## config.mk

```make
export PLATFORM = asap7
export DESIGN_NAME = cdb_arbiter
export DESIGN_NICKNAME = d
export VERILOG_FILES = /design/src/rtl/cdb_arbiter.sv
export SDC_FILE = /design/constraint.sdc
export NUM_CORES = 1
export LEC_CHECK = 0
export CAP_MARGIN = 40
export CORE_MARGIN = 1
export CORE_UTILIZATION = 45
export CORNER = BC
export DETAILED_ROUTE_END_ITERATION = 10
export DONT_BUFFER_PORTS = 1
export PLACE_DENSITY_LB_ADDON = 0.05
export SYNTH_ARGS = -nofsm -noshare
export SYNTH_HDL_FRONTEND = slang
export SYNTH_HIERARCHICAL = 1
export SYNTH_MINIMUM_KEEP_SIZE = 0
export SYNTH_SLANG_ARGS = --single-unit
export TNS_END_PERCENT = 30
```

## constraint.sdc

```tcl
# times in ps, capacitances in fF
create_clock -name clk_in -period 510 [get_ports clk_in]
set_input_delay 153 -clock clk_in [delete_from_list [all_inputs] [get_ports clk_in]]
set_output_delay 153 -clock clk_in [all_outputs]
set_load 1 [all_outputs]
```

## src/rtl/cdb_arbiter.sv

```systemverilog
// Common data bus arbiter: merges ALU and LSB results onto one registered
// write-back port, with a small bypassable FIFO per source.
module cdb_fifo #(
    parameter int W  = 37,
    parameter int DB = 2
) (
    input  logic          clk,
    input  logic          rst,
    input  logic          flush,
    input  logic          push,
    input  logic          pop,
    input  logic [W-1:0]  din,
    output logic [W-1:0]  head,
    output logic [DB:0]   count,
    output logic          full
);
    localparam int D = 1 << DB;

    logic [W-1:0]  mem [D];
    logic [DB-1:0] rd_ptr;
    logic [DB-1:0] wr_ptr;
    logic          do_push;
    logic          do_pop;

    // A full queue refuses pushes even when it pops in the same cycle.
    assign full    = (count == (DB+1)'(D));
    assign do_push = push && !full;
    assign do_pop  = pop && (count != '0);
    assign head    = mem[rd_ptr];

    always_ff @(posedge clk) begin
        if (rst || flush) begin
            rd_ptr <= '0;
            wr_ptr <= '0;
            count  <= '0;
        end else begin
            if (do_push) wr_ptr <= wr_ptr + 1'b1;
            if (do_pop)  rd_ptr <= rd_ptr + 1'b1;
            case ({do_push, do_pop})
                2'b10:   count <= count + 1'b1;
                2'b01:   count <= count - 1'b1;
                default: count <= count;
            endcase
        end
    end

    always_ff @(posedge clk) begin
        if (do_push) mem[wr_ptr] <= din;
    end
endmodule

module cdb_arbiter #(
    parameter int ROB_WIDTH_BIT  = 5,
    parameter int FIFO_DEPTH_BIT = 2
) (
    input  logic                     clk_in,
    input  logic                     rst_in,
    input  logic                     rdy_in,
    input  logic                     clear_in,
    input  logic                     alu_valid,
    input  logic [ROB_WIDTH_BIT-1:0] alu_rob_id,
    input  logic [31:0]              alu_val,
    output logic                     alu_full,
    input  logic                     lsb_valid,
    input  logic                     lsb_has_val,
    input  logic [ROB_WIDTH_BIT-1:0] lsb_rob_id,
    input  logic [31:0]              lsb_val,
    output logic                     lsb_full,
    output logic                     cdb_valid,
    output logic                     cdb_src,
    output logic                     cdb_has_val,
    output logic [ROB_WIDTH_BIT-1:0] cdb_rob_id,
    output logic [31:0]              cdb_val,
    output logic                     overflow_err
);
    localparam int AW = ROB_WIDTH_BIT + 32;
    localparam int LW = AW + 1;

    logic [AW-1:0]           alu_head;
    logic [LW-1:0]           lsb_head;
    logic [FIFO_DEPTH_BIT:0] alu_cnt;
    logic [FIFO_DEPTH_BIT:0] lsb_cnt;
    logic                    alu_q_full;
    logic                    lsb_q_full;
    logic                    last_grant;

    logic run;
    logic flush;
    logic alu_from_q;
    logic lsb_from_q;
    logic alu_cand;
    logic lsb_cand;
    logic grant_alu;
    logic grant_lsb;
    logic alu_push;
    logic lsb_push;
    logic alu_pop;
    logic lsb_pop;
    logic alu_ovf;
    logic lsb_ovf;

    logic [ROB_WIDTH_BIT-1:0] alu_sel_id;
    logic [31:0]              alu_sel_val;
    logic                     lsb_sel_hv;
    logic [ROB_WIDTH_BIT-1:0] lsb_sel_id;
    logic [31:0]              lsb_sel_val;

    assign run   = rdy_in && !clear_in;
    assign flush = rdy_in && clear_in;

    assign alu_from_q = (alu_cnt != '0);
    assign lsb_from_q = (lsb_cnt != '0);
    assign alu_cand   = alu_from_q || alu_valid;
    assign lsb_cand   = lsb_from_q || lsb_valid;

    // last_grant: 0 = ALU, 1 = LSB; on a tie the other source wins.
    assign grant_alu = alu_cand && (!lsb_cand || last_grant);
    assign grant_lsb = lsb_cand && !grant_alu;

    assign alu_push = run && alu_valid && !(grant_alu && !alu_from_q);
    assign lsb_push = run && lsb_valid && !(grant_lsb && !lsb_from_q);
    assign alu_pop  = run && grant_alu && alu_from_q;
    assign lsb_pop  = run && grant_lsb && lsb_from_q;

    assign alu_ovf = run && alu_valid && alu_q_full;
    assign lsb_ovf = run && lsb_valid && lsb_q_full;

    assign alu_full = alu_q_full || !rdy_in;
    assign lsb_full = lsb_q_full || !rdy_in;

    assign alu_sel_id  = alu_from_q ? alu_head[AW-1:32] : alu_rob_id;
    assign alu_sel_val = alu_from_q ? alu_head[31:0]    : alu_val;
    assign lsb_sel_hv  = lsb_from_q ? lsb_head[LW-1]    : lsb_has_val;
    assign lsb_sel_id  = lsb_from_q ? lsb_head[AW-1:32] : lsb_rob_id;
    assign lsb_sel_val = lsb_from_q ? lsb_head[31:0]    : lsb_val;

    cdb_fifo #(.W(AW), .DB(FIFO_DEPTH_BIT)) u_alu_q (
        .clk   (clk_in),
        .rst   (rst_in),
        .flush (flush),
        .push  (alu_push),
        .pop   (alu_pop),
        .din   ({alu_rob_id, alu_val}),
        .head  (alu_head),
        .count (alu_cnt),
        .full  (alu_q_full)
    );

    cdb_fifo #(.W(LW), .DB(FIFO_DEPTH_BIT)) u_lsb_q (
        .clk   (clk_in),
        .rst   (rst_in),
        .flush (flush),
        .push  (lsb_push),
        .pop   (lsb_pop),
        .din   ({lsb_has_val, lsb_rob_id, lsb_val}),
        .head  (lsb_head),
        .count (lsb_cnt),
        .full  (lsb_q_full)
    );

    always_ff @(posedge clk_in) begin
        if (rst_in) begin
            last_grant   <= 1'b1;
            cdb_valid    <= 1'b0;
            cdb_src      <= 1'b0;
            cdb_has_val  <= 1'b0;
            cdb_rob_id   <= '0;
            cdb_val      <= '0;
            overflow_err <= 1'b0;
        end else if (rdy_in) begin
            if (clear_in) begin
                cdb_valid  <= 1'b0;
                last_grant <= 1'b1;
            end else begin
                overflow_err <= overflow_err | alu_ovf | lsb_ovf;
                unique case (1'b1)
                    grant_alu: begin
                        cdb_valid   <= 1'b1;
                        cdb_src     <= 1'b0;
                        cdb_has_val <= 1'b1;
                        cdb_rob_id  <= alu_sel_id;
                        cdb_val     <= alu_sel_val;
                        last_grant  <= 1'b0;
                    end
                    grant_lsb: begin
                        cdb_valid   <= 1'b1;
                        cdb_src     <= 1'b1;
                        cdb_has_val <= lsb_sel_hv;
                        cdb_rob_id  <= lsb_sel_id;
                        cdb_val     <= lsb_sel_val;
                        last_grant  <= 1'b1;
                    end
                    default: begin
                        cdb_valid   <= 1'b0;
                        cdb_src     <= 1'b0;
                        cdb_has_val <= 1'b0;
                        cdb_rob_id  <= '0;
                        cdb_val     <= '0;
                    end
                endcase
            end
        end
    end
endmodule

```

* Word level (Yosys, flattened, before mapping)
Memories as Yosys holds them, arrays and structs flattened. A register that Yosys moved wholly into a read port is not among the register bits. Index checks and enable logic that the tools add are counted.
Cells by class: $add $sub $neg 8, eq/ne operators 6, multiplexer cells 23, bitwise logic cells 3, reductions and logical operators 44
Operators by type and width (count):
- 32-bit two-way mux | 2
- 32-bit one-hot mux with 2 select lines | 1
- 1-bit logical AND | 20
- 3-bit one-hot mux with 2 select lines | 2
- 1-bit zero test | 10
- 5-bit two-way mux | 2
- 5-bit one-hot mux with 2 select lines | 1
- 1-bit two-way mux | 9
- 3-bit nonzero test | 3
- 2-bit by 1-bit adder with 2-bit output (second input constant) | 4
- 2-bit two-way mux | 4
- 3-bit by 1-bit adder with 3-bit output (second input constant) | 2
- 3-bit equality test (second input constant) | 2
- 1-bit logical OR | 6
- 3-bit by 1-bit subtractor with 3-bit output (second input constant) | 2
- 2-bit by 1-bit equality test with 1-bit output (second input constant) | 2
- 2-bit equality test (second input constant) | 2
- 1-bit one-hot mux with 2 select lines | 2
- 2-bit AND reduction | 2
- 2-bit nonzero test | 2
- 1-bit OR | 2
- 2-bit OR reduction | 1
- 1-bit NOT | 1
Storage, ports and cells: bits in registers 56, RAM bits 300, input port bits 81, output and inout bits 43, word-level logic and storage cells 99, memories 2
Memories:
- u_lsb_q.mem | words 4, bits a word 38, rd ports 1, clocked after Yosys merged registers in 1, write ports 1, line 19 | logic [W-1:0] mem [D];
- u_alu_q.mem | words 4, bits a word 37, rd ports 1, clocked after Yosys merged registers in 1, write ports 1, line 19

* Logic depth before layout (Yosys ltp)
Gate-level depths: netlist of the first run.
depth in word-level cells 13, depth in mapped cells 12, gate-level depth less buffers 8

* By module
Netlist of the first run, hierarchy kept.
By module, submodules not included:
- cdb_fifo at u_lsb_q | times used 1, cells each 888, area an instance 108.577 µm², seq. area each 46.948 µm²
- cdb_fifo at u_alu_q | times used 1, cells each 863, area an instance 107.265 µm², seq. area each 45.781 µm²
- cdb_arbiter | times used 1, cells each 463, area an instance 53.888 µm², seq. area each 12.247 µm²

* Worst setup path before layout of the first run
Ideal clock, no wire load.
path kind in2reg, start input lsb_valid, end memory u_alu_q.mem[2][17] (netlist: u_alu_q/mem[1][17]), setup time 15.0 ps, arrival time 368.9 ps, required time 495.0 ps, path slack 126.0 ps, stages on the path 8, cells stage by stage OR4x1 NAND2x1 BUFx2 AOI211x1 OA211x2 NAND2x2 BUFx2 AO21x2
On the way: cells in the longest elaborated chain, start to end 10
RTL lines:
- from (decl) | line 64 | input logic lsb_valid,
- 1-bit logical OR | line 114 | assign lsb_cand = lsb_from_q || lsb_valid;
- 1-bit zero test | line 117 | assign grant_alu = alu_cand && (!lsb_cand || last_grant);
- 1-bit logical OR | line 117
- 1-bit logical AND | line 117
- 1-bit logical AND | line 120 | assign alu_push = run && alu_valid && !(grant_alu && !alu_from_q);
- 1-bit zero test | line 120
- 1-bit logical AND | line 120
- named net alu_push | line 95 | logic alu_push;
- 1-bit logical AND | line 27 | assign do_push = push && !full;
- 1-bit two-way mux | line 48 | if (do_push) mem[wr_ptr] <= din;
- 1-bit two-way mux (not written as such) | line 48
- to (decl) | line 19
The timed path passes the listed nets, and every way through them passes these cells.

* Final worst setup path of the first run
start register u_lsb_q.count[2], end memory u_alu_q.mem[0][35]
On the way: cells in the longest elaborated chain, start to end 11
RTL lines:
- from (decl) | line 14 | output logic [DB:0] count,
- from (signal assigned) | line 40 | 2'b10: count <= count + 1'b1;
- from (signal assigned) | line 41 | 2'b01: count <= count - 1'b1;
- from (signal assigned) | line 42 | default: count <= count;
- 3-bit nonzero test | line 112 | assign lsb_from_q = (lsb_cnt != '0);
- 1-bit logical OR | line 114
- 1-bit zero test | line 117
- 1-bit logical OR | line 117
- 1-bit logical AND | line 117
- 1-bit logical AND | line 120
- 1-bit zero test | line 120
- 1-bit logical AND | line 120
- named net alu_push | line 95
- 1-bit logical AND | line 27
- 1-bit two-way mux | line 48
- 1-bit two-way mux (not written as such) | line 48
The timed path passes the listed nets, and every way through them passes these cells.

==> metrics.md, run 1 <==
| Metric | Value |
|---|---|
| TNS Setup | `0 ps` |
| Commonest cells in the synthesized netlist | `360 x DFFHQNx1, 291 x INVx1, 278 x AO21x1, 195 x AND3x1, 157 x NOR2x1` |
| HPWL after detailed placement | `around 3.8 mm` |
| Sink Count | `360` |
| # Max-Cap Violations | `0` |
| Final hold vios | `0` |
| Clock Path Buffers | `3` |
| Predominant post-synthesis flop cell | `DFFHQNx1` |
| IO Port Bufs | `0` |
| Clk_skew | `8.35 ps` |
| Slew Limit Fails | `0` |
| Unique cell type count in the Yosys netlist | `31` |
| Crit-path max FO | `24` |
| Die W | `26.5 um` |
| Root Buffer | `BUFx8` |
| HP Class | `reg -> reg` |
| Relative slew slack | `48.7%` |
| Worst EP arrival | `about 420 ps` |
| Multi-input logic area | `between 100 and 150 sq um` |
| Ratio of total power to cell area | `9360 nW/um^2` |
| Syn Area/Cell | `0.122 sq um` |
| Final core occ | `45.7%` |
| Share of cells above drive strength 1 | `30.5%` |
| Core Area | `593 sq um` |
| Synthesis-stage register bit count | `360` |
| Period utilization | `70.1%` |
| Sequential share of the synthesized area | `roughly two fifths` |
| Final min period | `357 ps` |
| Gp weighted congestion | `0.547` |
| Syn. warnings | `34` |
| RSZ-0062 raised after global routing | `false` |
| CP required | `571 ps` |
| Worst Tran Pin Value | `164 ps` |
| Max stage delay on crit path | `between 70 and 80 ps` |
| Die ar. | `around 700 sq um` |
| Nets | `2175` |
| DRC Markers | `0` |
| Global Route Usage Sum | `10.5%` |
| Cells after Synth | `2214` |
| Worst VDD drop | `0.00296 V` |
| Crit path cell chain | `INVx1, OR4x1, NAND2x1, AOI211x1, OA211x2, BUFx3, NOR2x1, AO21x2` |
| Startpoint Class | `register` |
| LEAKAGE | `184 nW` |
| Boundary Pins | `roughly 120` |
| CTS tree | `done` |
| M4 WL post-DR | `roughly 420 um` |
| Area leader, netlist | `DFFHQNx1` |
| Vias in the first global route | `15428` |
| Clock buffers created by TritonCTS | `21` |
| Clk pin slew, worst setup/hold paths | `14 ps` |
| Ant. Diodes | `0` |
| Fillers | `3032` |
| Antenna Nets Post-Route | `0` |
| Peak Freq | `around 2.8 GHz` |
| FP Rows | `90` |
| Pre-Repair DR Iteration Count | `4` |
| Residual overflow from global routing | `0` |
| First-pass GRT wire length | `between 9 and 10 mm` |
| M2 wire length | `~2.7 mm` |
| CTS H-tree depth | `1` |
| WL/cell | `between 2 and 3 um` |
| Crit Path Class | `reg -> reg` |
| Synth top area cells | `DFFHQNx1 39%, AO21x1 9.0%, AND3x1 6.3%` |
| Initial DRC Count | `495` |
| Mapped Area | `roughly 270 sq um` |
| Net Count, Synth | `2295` |
| Crit path max-delay cell type | `OA211x2` |
| Via count | `~18000` |
| Initial Util | `45.5%` |
| Count leader, synth | `DFFHQNx1` |
| Post-CTS Resized | `0` |
| Clk Latency, worst-skew pair | `73 ps` |
| Ys async rst share | `0%` |
| Synth-to-Final Area Change | `0.578%` |
| Postcts setup bufs | `0` |
| Reg area | `105 sq um` |
| Largest net degree at the start of global routing | `55` |
| Die Y | `26.5 um` |
| Routed WL | `6.27 mm` |
| Post-synth top area share | `38.9%` |
| Routed wire length on M3 | `2.96 mm` |
| Endpoints failing setup | `0` |
| Status | `completed` |
| # hold bufs at CTS | `0` |
| CP Capture Type | `register` |
| Vias per std cell | `between 7 and 8` |
[worst paths after layout]
path,start,to,depth (start not counted),slack [ps]
hold / removal,u_lsb_q/mem[2][14],u_lsb_q/mem[2][14],1,38
setup reg to reg,u_lsb_q/count[2],u_alu_q/mem[0][35],8,153
setup / recovery,u_lsb_q/count[2],u_alu_q/mem[0][35],8,153
hold reg to reg,u_lsb_q/mem[2][14],u_lsb_q/mem[2][14],1,38
[layout make-up]
| type | instances | area share (%) |
|---|---|---|
| Multi-Input combinational cell | 1384 | 49.8 |
| Inverter | 291 | 4.69 |
| Sequential cell | 360 | 38.7 |
| Tap cell | 180 | 1.93 |
| Clock buffer | 36 | 3.32 |
| Timing Repair Buffer | 36 | 1.48 |
| Clock inverter | 1 | 0.0537 |
[per-layer routing]
layer | up-vias | global-route usage (%) | share of wire, %
M1 | 7025 | - | -
M2 | 9670 | 25.8 | 44
M3 | 717 | 21.0 | 47
M4 | 131 | 2.46 | 6.7
M5 | 4 | 1.59 | 2.2
M6 | 2 | 0 | 0.11
M7 | - | 0 | 0
[stage by stage]
stage,area [sq um],hold WS [ps],instances,power (mW),setup slack [ps]
2_1_floorplan,270,36.6,2214,1.66,126
3_3_place_gp,262,37.3,2249,1.68,98.4
3_5_place_dp,262,37.6,2251,1.68,98.5
4_1_cts,271,37.8,2288,2.55,159
5_1_grt,271,38.5,2288,2.60,137
6_report,271,37.8,2288,2.54,153
[cells by family (layout without fill, tap and decap cells)]
kind of cell              after synthesis  in the layout  share of synthesized area (%)
buffers and inverters                 470            364                           11.0
and+or+nand+nor                       677            677                           22.1
AOI/OAI and AO/OA                     695            695                           27.2
xor gates and xnor gates               12             12                          0.719
DFF                                   360            360                           38.9
[report_power, final]
| part | switching [mW] | internal, mW |
|---|---|---|
| Combinational | 0.133 | 0.257 |
| Clock | 0.394 | 0.495 |
| Sequential | 0.0625 | 1.20 |
[registers in the layout, indices dropped and copies added (netlist names), 3 cells and up, named ones only]
register and cells:
cdb_rob_id 5, cdb_val 32, u_alu_q/count 3, u_alu_q/mem 148, u_lsb_q/count 3, u_lsb_q/mem 152
[placed cells by master (no fill, tap or decap), types with 19 or more instances in the layout]
master    Yosys  layout
AND2x2      148     148
AND3x1      195     195
AO21x1      278     278
AO21x2       97      97
BUFx16f       0      19
BUFx3        29      26
DFFHQNx1    360     358
INVx1       291     291
NAND2x1     156     156
NOR2x1      157     157
OA211x2     125     125
OA21x2      143     143
OA31x2       37      37
[worst max-delay path, delay by kind of cell, from the launching register on]
kind,cells,cell delay (ps)
compound gates,3,121
buf+inv,2,75
flops,1,63
simple gates,3,70
Power figures use the tool's default switching activity.
==> run 2, diff against run 1 <==
- ABC_AREA: default -> 1
- clock period: 510 -> 320 ps (I/O delays scaled with it)
==> metrics.md, run 2 <==
| Metric | Value |
|---|---|
| Core Area | `566 sq um` |
| Final min period | `293 ps` |
| Cells after Synth | `2038` |
| Postcts setup bufs | `0` |
| Worst Setup SP | `u_lsb_q/count[1]` |
| Pre-Repair DR Iteration Count | `4` |
| Via count | `16365` |
| Sequential share of the synthesized area | `40.9%` |
| Final instance area | `around 270 sq um` |
| Max reg flops | `152` |
| Final hold vios | `0` |
| DRC Markers | `0` |
| Clk pin slew, worst setup/hold paths | `13 ps` |
| Initial DRC Count | `289` |
| Ys async rst share | `0%` |
| Global Route Usage Sum | `9.42%` |
| Startpoint Class | `register` |
| Vias in the first global route | `14499` |
| LEAKAGE | `176 nW` |
| CP Capture Type | `register` |
| HP Class | `in -> reg` |
| Period utilization | `between 90% and 100%` |
| Crit path to | `u_alu_q/mem[2][22]` |
| Vias per std cell | `7.57` |
| Crit Path Class | `reg -> reg` |
| WL/cell | `2.48 um` |
| HPWL after detailed placement | `3.51 mm` |
| Clk_skew | `~8 ps` |
| Ant. Diodes | `0` |
| TNS Setup | `0 ps` |
| Share of cells above drive strength 1 | `15.0%` |
| Worst EP arrival | `between 300 and 400 ps` |
| CP required | `around 380 ps` |
| Synth top area cells | `DFFHQNx1 41%, AO21x1 17%, NAND2x1 12%` |
| Boundary Pins | `124` |
| Synthesis-stage register bit count | `between 300 and 400` |
| First-pass GRT wire length | `approximately 8.2 mm` |
| Adder-cell area share of the yosys netlist | `0%` |
| Worst VDD drop | `0.00502 V` |
| Status | `completed` |
| Sink Count | `360` |
| Mapped Area | `256 sq um` |
| Net Count, Synth | `between 2000 and 2500` |
| # Max-Cap Violations | `0` |
| Initial Util | `about 45%` |
| Die Y | `approximately 26 um` |
| FF-to-FF path depth | `9` |
| Top Registers | `u_lsb_q/mem x152, u_alu_q/mem x148, cdb_val x32` |
| Largest family of logic cells by synthesized area | `compound AO/OA/AOI/OAI gates` |
| Largest net degree at the start of global routing | `75` |
| Commonest cells in the synthesized netlist | `492 x AO21x1, 360 x DFFHQNx1, 360 x NAND2x1, 191 x NOR2x1, 158 x OA21x2` |
| Count leader, synth | `AO21x1` |
| CTS H-tree depth | `1` |
| Syn. warnings | `34` |
| Endpoints failing setup | `0` |
| Peak Freq | `around 3.4 GHz` |
| Unique cell type count in the Yosys netlist | `23` |
| Worst Tran Pin Value | `121 ps` |
| Residual overflow from global routing | `0` |
| RSZ-0062 raised after global routing | `false` |
| Commonest cells after routing, fill and taps aside | `492 x AO21x1, 359 x NAND2x1, 358 x DFFHQNx1` |
| XOR/XNOR share of the synthesized area | `0%` |
| Slew Limit Fails | `0` |
| Reg2reg start | `u_lsb_q/count[1]` |
| Die ar. | `669 sq um` |
| Routed WL | `5.37 mm` |
| Gp weighted congestion | `0.548` |
| Compound-gate portion of the synthesized area | `29.3%` |
| Clock buffers created by TritonCTS | `21` |
| Ratio of total power to cell area | `15100 nW/um^2` |
| Worst r2r dst | `u_alu_q/mem[2][22]` |
| Die W | `~26 um` |
| Relative slew slack | `62.3%` |
| Crit-path max FO | `32` |
| Post-DP Area | `around 260 sq um` |
| FP Rows | `88` |
| Synth-to-Final Area Change | `3.36%` |
| Area leader, netlist | `DFFHQNx1` |
| Antenna Nets Post-Route | `0` |
| Root Buffer | `BUFx8` |
| IO Port Bufs | `0` |
| Predominant post-synthesis flop cell | `DFFHQNx1` |
| Syn Area/Cell | `about 0.13 sq um` |
| Post-synthesis simple-gate area fraction | `23.2%` |
| # hold bufs at CTS | `0` |
| Nets | `~2100` |
| CTS tree | `done` |
| Clk Latency, worst-skew pair | `70 ps` |
| FF-to-FF setup slack | `about 27 ps` |
| Commonest non-fill, non-tap cell in the layout | `AO21x1` |
| Post-synth top area share | `40.9%` |
| Most flops, register | `u_lsb_q/mem` |
| Post-CTS Resized | `0` |
| Clock Path Buffers | `3` |
[run 2: cell types whose count changed after synthesis, moves of 39 or more]
| cell | before | now |
|---|---|---|
| AO21x1 | 278 | 492 |
| NAND2x1 | 156 | 360 |
| INVx1 | 291 | 94 |
| AND3x1 | 195 | 27 |
| AND2x2 | 148 | 10 |
| OA211x2 | 125 | 3 |
| AO21x2 | 97 | 0 |
| AOI21x1 | 7 | 84 |
| OAI21x1 | 0 | 49 |
| NAND3x1 | 0 | 39 |
[run 2: final cells by class]
class / instances / area (sq um)
clock inverters: 3 / 0.496
well taps: 176 / 5.13
multi-input cells: 1429 / 135
flip-flops and latches: 360 / 105
fillers: 2870 / 301
inverters: 96 / 4.29
repair buffers: 65 / 7.26
clock buffers: 33 / 7.96
[run 2: routing by layer]
| layer | share of wire, % | wire, um | vias up | GRT usage [%] |
|---|---|---|---|---|
| M7 | 0 | 0 | - | 0 |
| M6 | 0 | 0 | 0 | 0 |
| M5 | 2.9 | 153 | 0 | 1.64 |
| M4 | 5.7 | 304 | 131 | 1.88 |
| M3 | 44 | 2390 | 549 | 17.6 |
| M2 | 47 | 2520 | 9075 | 24.9 |
| M1 | - | - | 6610 | - |
[run 2: through the flow]
| stage | total power [mW] | hold slack [ps] | setup slack, ps | instances | utilization, % |
|---|---|---|---|---|---|
| floorplan | 2.69 | 43.3 | 3.26 | 2038 | - |
| global placement | 2.73 | 44.2 | 23.7 | 2124 | 45.2 |
| detailed placement | 2.74 | 44.3 | 23.2 | 2126 | 45.4 |
| CTS | 4.01 | 15.9 | 31.4 | 2162 | 46.8 |
| global route | 4.09 | 17.1 | 15.8 | 2162 | 46.8 |
| finish | 3.99 | 21.6 | 26.9 | 2162 | 46.8 |
[run 2: worst min path at each step]
stage	start	end	cells after the start	slack [ps]
final	rst_in	cdb_val[4]	1	22
after global routing	rst_in	cdb_val[7]	1	17
after CTS	rst_in	cdb_val[4]	1	16
after detailed placement	u_alu_q/mem[0][13]	u_alu_q/mem[0][13]	2	44
after global placement	u_alu_q/mem[0][13]	u_alu_q/mem[0][13]	2	44
after floorplan	u_alu_q/mem[0][13]	u_alu_q/mem[0][13]	2	43
[run 2: report_power, final]
group / switching, mW / internal (mW)
combinational: 0.290 / 0.377
sequential: 0.0934 / 1.92
clock: 0.623 / 0.689
total: 1.01 / 2.98
[run 2: cell families after synthesis]
group / Yosys count
compound gates: 786
simple gates: 643
flops: 360
buf+inv: 249
[run 2: worst max-delay path, stage by stage, from the launching register on]
cell	delay (ps)
DFFHQNx1	48
INVx1	27
NOR3x1	20
AOI21x1	22
OA211x2	27
OAI21x1	19
OR3x2	37
BUFx6f	20
NAND2x1	20
OA21x2	18
==> run 3, diff against run 2 <==
- CORE_MARGIN: 1 -> default
- SYNTH_HIERARCHICAL: 1 -> default
- SYNTH_MINIMUM_KEEP_SIZE: 0 -> default
- clock period: 320 -> 360 ps (I/O delays scaled with it)
==> metrics.md, run 3 <==
| Metric | Value |
|---|---|
| Status | `completed` |
| Top Registers | `u_lsb_q.mem x152, u_alu_q.mem x148, cdb_val x32` |
| Boundary Pins | `124` |
| Post-synth top area share | `40.8%` |
| # hold bufs at CTS | `0` |
| Ratio of total power to cell area | `14300 nW/um^2` |
| Top Family by Delay on Critical Path | `flip-flops` |
| Net Count, Synth | `2214` |
| Commonest cells after routing, fill and taps aside | `458 x AO21x1, 359 x DFFHQNx1, 318 x INVx1` |
| Syn. warnings | `1` |
| Sink Count | `360` |
| # Max-Cap Violations | `0` |
| Area leader, netlist | `DFFHQNx1` |
| M4 WL post-DR | `371 um` |
| Fillers | `a little under 3000` |
| Final cell count without fillers | `2249` |
| Slew Limit Fails | `0` |
| Syn Area/Cell | `0.121 sq um` |
| Vias in the first global route | `between 10000 and 15000` |
| Reg2reg start | `u_lsb_q.count[2]` |
| Hold_ws | `around 31 ps` |
| Post-DP Area | `257 sq um` |
| FF-to-FF setup slack | `61 ps` |
| Routed wire length on M3 | `2.29 mm` |
| Sequential share of the synthesized area | `40.8%` |
| Crit-path max FO | `6` |
| Crit path max-delay cell type | `DFFHQNx1` |
| FP Rows | `88` |
| Clock buffers created by TritonCTS | `21` |
| Worst Tran Pin Value | `144 ps` |
| Die W | `25.9 um` |
| Vias per std cell | `7.24` |
| LEAKAGE | `172 nW` |
| Die ar. | `672 sq um` |
| M2 wire length | `around 2.3 mm` |
| Crit. path cell count | `3` |
| FF-to-FF path depth | `9` |
| Clk_skew | `between 8 and 9 ps` |
| Core Area | `567 sq um` |
| HP Class | `in -> reg` |
| Worst Path Buf+Inv | `1` |
| Post-CTS Resized | `0` |
| Largest net degree at the start of global routing | `57` |
| Max reg flops | `152` |
| First-pass GRT wire length | `approximately 8 mm` |
| Global Route Usage Sum | `under 10%` |
| Synthesis-stage register bit count | `360` |
| Die Y | `approximately 26 um` |
| Worst Setup SP | `u_lsb_q.count[0]` |
| Ys async rst share | `0%` |
| Initial Util | `45.4%` |
| Postcts setup bufs | `0` |
| Antenna Nets Post-Route | `0` |
| Worst EP arrival | `195 ps` |
| Unique cell type count in the Yosys netlist | `28` |
| Startpoint Class | `register` |
| Count leader, synth | `AO21x1` |
| Worst hold path startpoint | `rst_in` |
| DRC Markers | `0` |
| Clk pin slew, worst setup/hold paths | `14 ps` |
| Endpoints failing setup | `0` |
| Final hold vios | `0` |
| Commonest non-fill, non-tap cell in the layout | `AO21x1` |
| Relative slew slack | `between 50% and 60%` |
| Routed WL | `5.18 mm` |
| HPWL after detailed placement | `3.51 mm` |
| Final min period | `303 ps` |
| Pre-Repair DR Iteration Count | `4` |
| Crit Path Class | `reg -> out` |
| Synth top area cells | `DFFHQNx1 41%, AO21x1 16%, NAND2x1 7.6%` |
| Final core occ | `46.9%` |
| Hold Path Cell Cnt | `1` |
| Residual overflow from global routing | `0` |
| Nets | `2142` |
| Via count | `approximately 16000` |
| Ant. Diodes | `0` |
| TNS Setup | `0 ps` |
| Synth-to-Final Area Change | `3.23%` |
| Commonest cells in the synthesized netlist | `458 x AO21x1, 360 x DFFHQNx1, 320 x INVx1, 223 x NAND2x1, 208 x NOR2x1` |
| CP Capture Type | `output port` |
| CTS tree | `done` |
| Predominant post-synthesis flop cell | `DFFHQNx1` |
| WL/cell | `2.30 um` |
| Peak Freq | `3.30 GHz` |
| Cells after Synth | `2133` |
| Max stage delay on crit path | `45 ps` |
| CTS H-tree depth | `1` |
| IO Port Bufs | `0` |
| Final instance area | `266 sq um` |
| Clock Path Buffers | `3` |
| Period utilization | `a little over four fifths` |
| Crit path cell chain | `NAND2x1, INVx1, AO21x1` |
| RSZ-0062 raised after global routing | `false` |
| Share of cells above drive strength 1 | `11.3%` |
| Most flops, register | `u_lsb_q.mem` |
| Gp weighted congestion | `0.536` |
| CP required | `around 250 ps` |
| Inst Count DP | `2214` |
| Clk Latency, worst-skew pair | `71 ps` |
| Root Buffer | `BUFx8` |
| Worst VDD drop | `approximately 0.0043 V` |
| Initial DRC Count | `317` |
| Mapped Area | `258 sq um` |
run 3: area by class of cell:
cell class,instances,area [sq um],share of cell area (%)
Multi-Input combinational cell,1308,127,47.6
Tap cell,176,5.13,1.93
Sequential cell,360,105,39.5
Clock inverter,2,0.219,0.0823
Inverter,321,14.1,5.30
Clock buffer,33,8.88,3.34
Timing Repair Buffer,49,5.98,2.25
run 3: kinds of logic (layout without fill, tap and decap cells):
kind of cell           Yosys count  in the layout  share of synthesized area (%)
AO/OA/AOI/OAI                  808            808                           31.7
flip-flops                     360            360                           40.8
buffers and inverters          465            405                           10.3
XOR/XNOR                         2              2                          0.125
AND/OR/NAND/NOR                498            498                           17.2
run 3: per-layer routing:
layer	share of wire (%)	GRT usage [%]	up-vias
M4	7.2	2.60	132
M7	0	0	-
M1	-	-	6681
M2	45	23.3	8943
M3	44	17.2	528
M5	4.1	2.18	0
M6	0	0	0
run 3: worst reg2reg max path: stages, from the launching register on:
cell and delay [ps]:
DFFHQNx1 38, INVx1 28, NOR3x1 33, AOI21x1 32, AOI21x1 31, NAND2x2 20
OR2x2 33, BUFx6f 33, NOR2x1 29, AOI21x1 11
run 3: path summary, 6_finish.rpt:
path                                            to
worst max-delay path                      lsb_full
worst min-delay path                    cdb_val[8]
worst max register to register   u_lsb_q.mem[2][6]
worst min register to register  u_lsb_q.mem[2][17]
run 3: power breakdown:
group / switching (mW) / internal [mW]
sequential: 0.0866 / 1.78
combinational: 0.359 / 0.330
clock: 0.551 / 0.698
run 3: stage by stage:
step | worst slack (ps) | power (mW)
4_1_cts | 54.7 | 3.83
6_report | 56.7 | 3.80
2_1_floorplan | 51.0 | 2.55
3_3_place_gp | 24.2 | 2.60
3_5_place_dp | 21.9 | 2.61
5_1_grt | 47.1 | 3.91
